File: config.mk
export PLATFORM = ihp-sg13g2
export DESIGN_NAME = alu_cmd_responder_flat
export DESIGN_NICKNAME = d
export VERILOG_FILES = /design/src/rtl/alu_cmd_responder_if.sv /design/src/rtl/alu_cmd_responder.sv /design/src/flat_wrapper.sv
export SDC_FILE = /design/constraint.sdc
export NUM_CORES = 1
export LEC_CHECK = 0
export BUFFER_PORTS_ARGS = -buffer_cell sg13g2_buf_2
export CORE_MARGIN = 18
export CORE_UTILIZATION = 30
export CTS_CLUSTER_DIAMETER = 80
export DETAILED_ROUTE_END_ITERATION = 12
export GPL_TIMING_DRIVEN = 0
export PLACE_DENSITY = 0.52
export SYNTH_ARGS = -nofsm -noshare
export SYNTH_HDL_FRONTEND = slang
export SYNTH_SLANG_ARGS = --single-unit
File: constraint.sdc
create_clock -name clk -period 2.36 [get_ports clk]
set_input_delay 0.236 -clock clk [delete_from_list [all_inputs] [get_ports clk]]
set_output_delay 0.236 -clock clk [all_outputs]
set_load 0.05 [all_outputs]
File: src/rtl/alu_cmd_responder_if.sv
// rtl/alu_cmd_responder_if.sv - request/response channel bundle for the ALU command responder
interface alu_cmd_responder_if #(
    parameter int WIDTH = 16
);
    logic             req_valid;
    logic             req_ready;
    logic [WIDTH-1:0] req_a;
    logic [WIDTH-1:0] req_b;
    logic [3:0]       req_opcode;
    logic             req_mode;
    logic             req_cin;
    logic             rsp_valid;
    logic             rsp_ready;
    logic [WIDTH-1:0] rsp_result;
    logic             rsp_cout;
    logic             rsp_zero;
    logic             rsp_err;

    modport master (
        output req_valid, req_a, req_b, req_opcode, req_mode, req_cin, rsp_ready,
        input  req_ready, rsp_valid, rsp_result, rsp_cout, rsp_zero, rsp_err
    );

    modport slave (
        input  req_valid, req_a, req_b, req_opcode, req_mode, req_cin, rsp_ready,
        output req_ready, rsp_valid, rsp_result, rsp_cout, rsp_zero, rsp_err
    );
endinterface

File: src/rtl/alu_cmd_responder.sv
// rtl/alu_cmd_responder.sv - pipelined ALU responder with in-order response FIFO
// Optional stat_ops/stat_errs counters enabled by macro ALU_RSP_STATS_EN.
module alu_cmd_responder #(
    parameter int WIDTH      = 16,
    parameter int FIFO_DEPTH = 4
) (
    input  logic                 clk,
    input  logic                 reset_n,
    alu_cmd_responder_if.slave   bus
`ifdef ALU_RSP_STATS_EN
    ,
    output logic [31:0]          stat_ops,
    output logic [15:0]          stat_errs
`endif
);
    localparam int PTR_W = $clog2(FIFO_DEPTH);
    localparam int CNT_W = PTR_W + 1;
    localparam int ENT_W = WIDTH + 3;
    localparam logic [CNT_W-1:0] DEPTH_C = CNT_W'(FIFO_DEPTH);

    logic             r_init;
    logic             r_stg_valid;
    logic [WIDTH-1:0] r_a;
    logic [WIDTH-1:0] r_b;
    logic [3:0]       r_op;
    logic             r_mode;
    logic             r_cin;
    logic [CNT_W-1:0] r_count;
    logic [PTR_W-1:0] r_wr_ptr;
    logic [PTR_W-1:0] r_rd_ptr;
    logic [ENT_W-1:0] r_mem [FIFO_DEPTH];

    logic             w_req_fire;
    logic             w_push;
    logic             w_pop;
    logic             w_rsp_valid;
    logic [CNT_W-1:0] w_credit_used;
    logic [WIDTH:0]   w_ext_a;
    logic [WIDTH:0]   w_ext_b;
    logic [WIDTH:0]   w_ext_cin;
    logic [WIDTH:0]   w_sum;
    logic [WIDTH-1:0] w_result;
    logic             w_cout;
    logic             w_zero;
    logic             w_err;
    logic [ENT_W-1:0] w_entry;
    logic [ENT_W-1:0] w_head;

    // Credit counts the in-flight stage so a push can never find the FIFO full.
    assign w_credit_used = r_count + CNT_W'(r_stg_valid);
    assign bus.req_ready = r_init && (w_credit_used < DEPTH_C);
    assign w_req_fire    = bus.req_valid && bus.req_ready;
    assign w_push        = r_stg_valid;
    assign w_rsp_valid   = (r_count != '0);
    assign w_pop         = w_rsp_valid && bus.rsp_ready;

    assign w_ext_a   = {1'b0, r_a};
    assign w_ext_b   = {1'b0, r_b};
    assign w_ext_cin = {{WIDTH{1'b0}}, r_cin};

    always_comb begin
        w_sum    = '0;
        w_result = '0;
        w_cout   = 1'b0;
        w_err    = 1'b0;
        if (!r_mode) begin
            // Bit WIDTH of the extended result is the carry or, for subtraction, the borrow.
            case (r_op)
                4'b0000: w_sum = w_ext_a + w_ext_b + w_ext_cin;
                4'b0001: w_sum = w_ext_a - w_ext_b - w_ext_cin;
                4'b0011: w_sum = w_ext_a + (WIDTH+1)'(1);
                4'b0100: w_sum = w_ext_a - (WIDTH+1)'(1);
                default: w_err = 1'b1;
            endcase
            w_result = w_sum[WIDTH-1:0];
            w_cout   = w_sum[WIDTH];
        end else begin
            case (r_op)
                4'b0101: w_result = r_a & r_b;
                4'b0110: w_result = r_a | r_b;
                4'b0111: w_result = r_a ^ r_b;
                4'b1000: w_result = ~r_a;
                default: w_err    = 1'b1;
            endcase
        end
    end

    assign w_zero  = (w_result == '0);
    assign w_entry = {w_err, w_zero, w_cout, w_result};

    always_ff @(posedge clk or negedge reset_n) begin
        if (!reset_n) begin
            r_init      <= 1'b0;
            r_stg_valid <= 1'b0;
            r_a         <= '0;
            r_b         <= '0;
            r_op        <= '0;
            r_mode      <= 1'b0;
            r_cin       <= 1'b0;
            r_count     <= '0;
            r_wr_ptr    <= '0;
            r_rd_ptr    <= '0;
        end else begin
            r_init      <= 1'b1;
            r_stg_valid <= w_req_fire;
            if (w_req_fire) begin
                r_a    <= bus.req_a;
                r_b    <= bus.req_b;
                r_op   <= bus.req_opcode;
                r_mode <= bus.req_mode;
                r_cin  <= bus.req_cin;
            end
            if (w_push) begin
                r_wr_ptr <= r_wr_ptr + PTR_W'(1);
            end
            if (w_pop) begin
                r_rd_ptr <= r_rd_ptr + PTR_W'(1);
            end
            r_count <= r_count + CNT_W'(w_push) - CNT_W'(w_pop);
        end
    end

    always_ff @(posedge clk) begin
        if (w_push) begin
            r_mem[r_wr_ptr] <= w_entry;
        end
    end

    // Head fields are masked when empty so outputs read zero after reset.
    assign w_head         = r_mem[r_rd_ptr];
    assign bus.rsp_valid  = w_rsp_valid;
    assign bus.rsp_result = w_rsp_valid ? w_head[WIDTH-1:0] : '0;
    assign bus.rsp_cout   = w_rsp_valid && w_head[WIDTH];
    assign bus.rsp_zero   = w_rsp_valid && w_head[WIDTH+1];
    assign bus.rsp_err    = w_rsp_valid && w_head[WIDTH+2];

`ifdef ALU_RSP_STATS_EN
    logic [31:0] r_stat_ops;
    logic [15:0] r_stat_errs;

    always_ff @(posedge clk or negedge reset_n) begin
        if (!reset_n) begin
            r_stat_ops  <= '0;
            r_stat_errs <= '0;
        end else begin
            if (w_pop && (r_stat_ops != '1)) begin
                r_stat_ops <= r_stat_ops + 32'd1;
            end
            if (w_pop && bus.rsp_err && (r_stat_errs != '1)) begin
                r_stat_errs <= r_stat_errs + 16'd1;
            end
        end
    end

    assign stat_ops  = r_stat_ops;
    assign stat_errs = r_stat_errs;
`endif
endmodule

File: src/flat_wrapper.sv
// flat-port wrapper written by rule: the top's interface ports become plain ports
module alu_cmd_responder_flat 
#(
    parameter int WIDTH      = 16,
    parameter int FIFO_DEPTH = 4
)
  (clk, reset_n, bus_req_valid, bus_req_a, bus_req_b, bus_req_opcode, bus_req_mode, bus_req_cin, bus_rsp_ready, bus_req_ready, bus_rsp_valid, bus_rsp_result, bus_rsp_cout, bus_rsp_zero, bus_rsp_err);
  alu_cmd_responder_if #(.WIDTH(WIDTH)) bus_i ();
  input  logic clk;
  input  logic reset_n;
  input wire logic [$bits(bus_i.req_valid)-1:0] bus_req_valid;
  input wire logic [$bits(bus_i.req_a)-1:0] bus_req_a;
  input wire logic [$bits(bus_i.req_b)-1:0] bus_req_b;
  input wire logic [$bits(bus_i.req_opcode)-1:0] bus_req_opcode;
  input wire logic [$bits(bus_i.req_mode)-1:0] bus_req_mode;
  input wire logic [$bits(bus_i.req_cin)-1:0] bus_req_cin;
  input wire logic [$bits(bus_i.rsp_ready)-1:0] bus_rsp_ready;
  output wire logic [$bits(bus_i.req_ready)-1:0] bus_req_ready;
  output wire logic [$bits(bus_i.rsp_valid)-1:0] bus_rsp_valid;
  output wire logic [$bits(bus_i.rsp_result)-1:0] bus_rsp_result;
  output wire logic [$bits(bus_i.rsp_cout)-1:0] bus_rsp_cout;
  output wire logic [$bits(bus_i.rsp_zero)-1:0] bus_rsp_zero;
  output wire logic [$bits(bus_i.rsp_err)-1:0] bus_rsp_err;
  assign bus_i.req_valid = bus_req_valid;
  assign bus_i.req_a = bus_req_a;
  assign bus_i.req_b = bus_req_b;
  assign bus_i.req_opcode = bus_req_opcode;
  assign bus_i.req_mode = bus_req_mode;
  assign bus_i.req_cin = bus_req_cin;
  assign bus_i.rsp_ready = bus_rsp_ready;
  assign bus_req_ready = bus_i.req_ready;
  assign bus_rsp_valid = bus_i.rsp_valid;
  assign bus_rsp_result = bus_i.rsp_result;
  assign bus_rsp_cout = bus_i.rsp_cout;
  assign bus_rsp_zero = bus_i.rsp_zero;
  assign bus_rsp_err = bus_i.rsp_err;
  alu_cmd_responder #(.WIDTH(WIDTH), .FIFO_DEPTH(FIFO_DEPTH)) u_core (.clk(clk), .reset_n(reset_n), .bus(bus_i));
endmodule
# [After elaboration in Yosys (flattened, before gate mapping)]
# Memories as Yosys holds them, arrays and structs flattened.
# Index checks and enable logic that the tools add are counted.
[op_classes] n_bitwise=4 n_eq_ne=7 n_mux=10 n_lt_le_gt_ge=1 n_reduce_logical=11 n_addsub=10
[op_table] cell="$pmux 17 s4" count=1
[op_table] cell="$pmux 16 s4" count=1
[op_table] cell="$mux 16" count=2
[op_table] cell="$add 16x1->17 const B" count=1
[op_table] cell="$add 16x16->17" count=1
[op_table] cell="$add 17x1->17" count=1
[op_table] cell="$sub 16x1->17 const B" count=1
[op_table] cell="$sub 16x16->17" count=1
[op_table] cell="$sub 17x1->17" count=1
[op_table] cell="$and 16x16->16" count=1
[op_table] cell="$eq 4x3->1 const B" count=4
[op_table] cell="$logic_not 16->1" count=1
[op_table] cell="$not 16->16" count=1
[op_table] cell="$or 16x16->16" count=1
[op_table] cell="$xor 16x16->16" count=1
[op_table] cell="$reduce_or 4->1" count=2
[op_table] cell="$logic_and 1x1->1" count=6
[op_table] cell="$mux 1" count=6
[op_table] cell="$add 2x1->2 const B" count=2
[op_table] cell="$eq 4x1->1 const B" count=1
[op_table] cell="$eq 4x2->1 const B" count=1
[op_table] cell="$eq 4x4->1 const B" count=1
[op_table] cell="$logic_not 4->1" count=1
[op_table] cell="$add 3x1->3" count=1
[op_table] cell="other kinds (3)" count=3
[totals] ram_bits=76 out_inout_bits=21 regBits=47 n_memories=1 wordCells=54
[mem_list] memory="u_core.r_mem" depth=4 width=19 read_ports=1 rd_clocked_by_memory_dff=0 write_ports=1 line="alu_cmd_responder.sv:31" text="logic [ENT_W-1:0] r_mem [FIFO_DEPTH];"

# [Depth between registers and ports, before layout]
[logic_depth] depth_word=5 depth_mapped=16 ltp_nobuf=11

# [Worst setup path after synthesis]
# OpenSTA, ideal clock, no wires.
[synth_path] kind="reg-to-reg" startpoint="register u_core.r_b[0]" endpoint="memory u_core.r_mem[0][17] (netlist bit)" n_path_buf=5 setup_slack_ns=0.252 setup_time_ns=0.129 arrival_time_ns=1.979 stages_incl_launch_ff=17 path_cell_list="dfrbpq_1 buf_16 nand2_1 a221oi_1 nor4_1 or4_1 buf_8 a221oi_1 buf_4 or3_2 a21oi_1 o21ai_1 buf_1 and4_1 buf_2 nand4_1 o21ai_1"
[synth_between] elab_chain_len=5 elab_cells_between_ends=11 classes_between="add/sub: 4; mux: 3; bitwise: 3; reduce/logical: 1"
[synth_lines] item="start: declaration" line="alu_cmd_responder.sv:24" text="logic [WIDTH-1:0] r_b;"
[synth_lines] item="start signal: assignment" line="alu_cmd_responder.sv:108" text="r_b <= bus.req_b;"
[synth_lines] item="$sub 16x16->17 / $add 16x16->17 (equally long branches)" line="alu_cmd_responder.sv:70, alu_cmd_responder.sv:69"
[synth_lines] item="$sub 17x1->17 / $add 17x1->17 (equally long branches)" line="alu_cmd_responder.sv:70, alu_cmd_responder.sv:69"
[synth_lines] item="$pmux 17 s4" line="alu_cmd_responder.sv:68" text="case (r_op)"
[synth_lines] item="$mux 16 *" line="alu_cmd_responder.sv:66" text="if (!r_mode) begin"
[synth_lines] item="$logic_not 16->1 *" line="alu_cmd_responder.sv:88" text="assign w_zero = (w_result == '0);"
[synth_lines] item="end: declaration" line="alu_cmd_responder.sv:31"
# Mark *: on every way between the ends. The rest lies on a longest branch, timed or not.

# [Worst setup path in the final report]
[layout_path] startpoint="register u_core.r_b[1]" endpoint="memory u_core.r_mem[1][17] (netlist bit)"
# The elaborated chain is that of the path after synthesis.

==> results.ini <==
[run_status]
status = finished, violations left
violations = max-fanout violations, negative setup slack

[floorplan]
die_area_mm2 = 0.0753
die_h_um = 274
row_count = 62
start_util = 0.306
die_w_um = 274
io_pins = 63
fp.coreArea_mm2 = 0.0558
n_tap_cell = 0

[drt]
avgViaCountPerCell = 6.44
first_pass_iters = 5
wire_per_inst_um = 31.8
drt_wl_total_um = 50300
drt-initial-drc-count = 646
postRouteAntennaNets = 0
drcViolationCount = 0
vias = 10200

[cts]
cts_sinks = 123
cts_tree = built
htreeDepth = 5
clk_pin_slew_worst_paths_ps = 30
clock_latency_ps = 370
numCtsBuffers = 49
cts_root_buffer = buf_8
clockBufferDepth = 3

[power]
switching_share = 0.359
comb_power_share = 0.458
sequentialPowerShare = 0.317
cellLeakagePower_nw = 2260
p_int_w = 0.00830
clockPowerShare = 0.225
total_power_w = 0.0130
power_density_mw_per_mm2 = 604
power.switching_w = 0.00466
worst_ir_drop_vdd_mv = 10.6

[finish]
area.growth.synth_to_final_pct = 25.8
finalInstanceArea_mm2 = 0.0214
layout-drive-gt1-share = 0.161
multi_input_area_mm2 = 0.00979
fill_cells = 3628
stdcell_count = 1581
num-nets-final = 1620
antenna_cells = 0
regArea_mm2 = 0.00603

[yosys]
synth_area_leaders = dfrbpq_1, o21ai_1, nand2_1, mux4_1, buf_1
synthMuxAreaShare = 0.0713
synth_comb_area_leader = simple AND/OR/NAND/NOR gates
synth-seq-cells = 123
synth-simple-area-share = 0.249
syn_avg_cell_area_um2 = 14.0
synth_cells = 1220
syn_area_mm2 = 0.0170
synth_warnings = 1
yosysUniqueCellTypes = 40
synth_flop_cell = dfrbpq_1
synth_compound_area_frac = 0.202
synth-seq-area-share = 0.354
yosysTopAreaCell = dfrbpq_1
yosysTopAreaCellShare = 0.354
synth_xor_area_frac = 0.0426

[timing]
fmax_mhz = 416
tightest_slew_ps = 461
rsz0062_at_grt = yes
setup_viol = 7
drv_slew = 0
layout_setup_ws_ps = -46.0
hold_ws_ps = 28.3
min_period_over_period = 1.02
min_period_ps = 2410
slew_headroom = 0.816
drv_fanout = 1
hold_violations = 0
skew_ps = 11.4

[global_routing]
grt_start_max_net_pins = 17
grt-ovfl-total = 0
grt_pass1_wl_um = 73700
grt_pass1_vias = 9984
antenna_found_initial = 0
grtUsageTotal = 0.0854

[job]
drv_cap = 0

[setup_path]
arrival_ps = 2640
crit_chain = buf_16, inv_4, a221oi_1, buf_2, nor4_2, or4_1, buf_8, a221oi_1, buf_4, a21oi_2, o21ai_1, nand3_1, a221oi_1, buf_2, nand4_1, o21ai_1
cp.required_ps = 2590
end_kind = flip-flop
crit_path_start_kind = flip-flop
r2r-end = u_core.r_mem[1][17]
critPathMostFrequentCell = a221oi_1
rr_startpoint = u_core.r_b[1]
critPathKind = flip-flop to flip-flop
rr_worst_depth = 16
slowest_stage = or4_1
slowest_delay_ps = 230
r2r_setup_slack_ps = -50
crit_fanout = 6

[min_path]
whs_path_depth = 3
hp-class = input pin to flip-flop
min_to = u_core.r_a[2]
hp-start = bus_req_a[2]

[placed_design]
routabilityCongestion = 0.478
placed_cells = 1453
postPlaceCellArea_mm2 = 0.0188
dp_slack_ps = -626
port-buffer-count = 62
hpwl_um = 38600

[layout make-up]
class                           count  area share
Buffer                            122      0.0522
Sequential cell                   123       0.281
Timing Repair Buffer              239       0.103
Multi-Input combinational cell    933       0.457
Clock buffer                       49      0.0702
Clock inverter                      5     0.00127
Tie cell                           77      0.0261
Inverter                           33     0.00914
[placed cells by master (no fill, tap or decap), types with 25 or more instances in the layout]
cell type	instances
and2_1	40
nor3_1	26
buf_2	109
a221oi_1	28
buf_4	29
buf_8	46
dfrbpq_1	121
buf_1	203
o21ai_1	194
nand3_1	31
a21oi_1	65
mux2_1	25
nand2_1	180
nor2_1	69
xnor2_1	30
tiehi	77
inv_1	31
[worst max-delay path by stage]
stage	startpoint	endpoint	slack, ps	cells past startpoint
after floorplan	u_core.r_b[0]	u_core.r_mem[0][17]	250	16
after global placement	u_core.r_a[7]	u_core.r_mem[1][17]	-220	13
after detailed placement	u_core.r_op[0]	u_core.r_mem[1][17]	-630	18
after CTS	u_core.r_a[3]	u_core.r_mem[0][17]	4	16
after global routing	u_core.r_b[1]	u_core.r_mem[1][17]	-230	16
final	u_core.r_b[1]	u_core.r_mem[1][17]	-50	16
[routing by layer]
layer,track usage,wire length (um),up-vias
Metal1,-,-,5027
Metal2,0.203,24600,4766
Metal3,0.142,22900,379
Metal4,0.00345,2770,6
Metal5,0,45,-
[power by group through the flow]
stage / sequential, W / clock, W / combinational [W]
finish: 0.00411 / 0.00291 / 0.00594
global route: 0.00416 / 0.00304 / 0.00643
CTS: 0.00411 / 0.00293 / 0.00576
detailed placement: 0.00413 / 0 / 0.00541
global placement: 0.00412 / 0 / 0.00515
floorplan: 0.00406 / 0 / 0.00387
[registers in the layout, summed over array words and instances (netlist names)]
signal / cells
u_core.r_mem: 76
u_core.r_a: 16
u_core.r_b: 16
u_core.r_op: 4
u_core.r_count: 3
u_core.r_rd_ptr: 2
u_core.r_wr_ptr: 2
u_core.r_cin: 1
u_core.r_init: 1
u_core.r_mode: 1
u_core.r_stg_valid: 1
[cells in the mapped netlist (6+ instances only)]
cell,number
nor3_1,31
a21o_1,25
mux4_1,19
buf_4,11
nand2b_1,25
and3_1,9
nor4_1,16
and2_1,41
inv_1,29
xor2_1,20
or3_1,7
xnor2_1,30
buf_8,6
buf_2,20
or2_1,11
o21ai_1,194
nand4_1,23
buf_1,92
nand3_1,31
a22oi_1,24
nand2_1,186
nor2_1,70
a21oi_1,69
nor2b_1,18
nand3b_1,9
mux2_1,26
a221oi_1,28
dfrbpq_1,123
[logic make-up after synthesis]
kind of cell / count (synthesis)
and+or+nand+nor: 492
AOI/OAI and AO/OA: 345
buffers and inverters: 163
DFF: 123
xor gates and xnor gates: 50
muxes: 46
other: 1
[stage by stage]
| step | setup TNS [ps] | utilization |
|---|---|---|
| global route | -1840 | 0.384 |
| global placement | -1600 | 0.325 |
| detailed placement | -10680 | 0.338 |
| CTS | 0 | 0.380 |
| finish | -161 | 0.384 |
| floorplan | 0 | - |
[critical path, delay by kind of cell, from the launching register on]
kind	cells	cell delay [ps]
AOI/OAI and AO/OA	6	810
buffers and inverters	6	670
DFF	1	210
and+or+nand+nor	4	570
[repair_timing]
item | in CTS | in global routing
resized for setup | 85 | 30
setup buffers | 45 | 38
endpoints found under the setup margin | 52 | 43
pin swaps | 40 | 52
hold buffers | 6 | 0
endpoints found under the hold margin | 6 | 0
(Power assumes the default switching activity.)
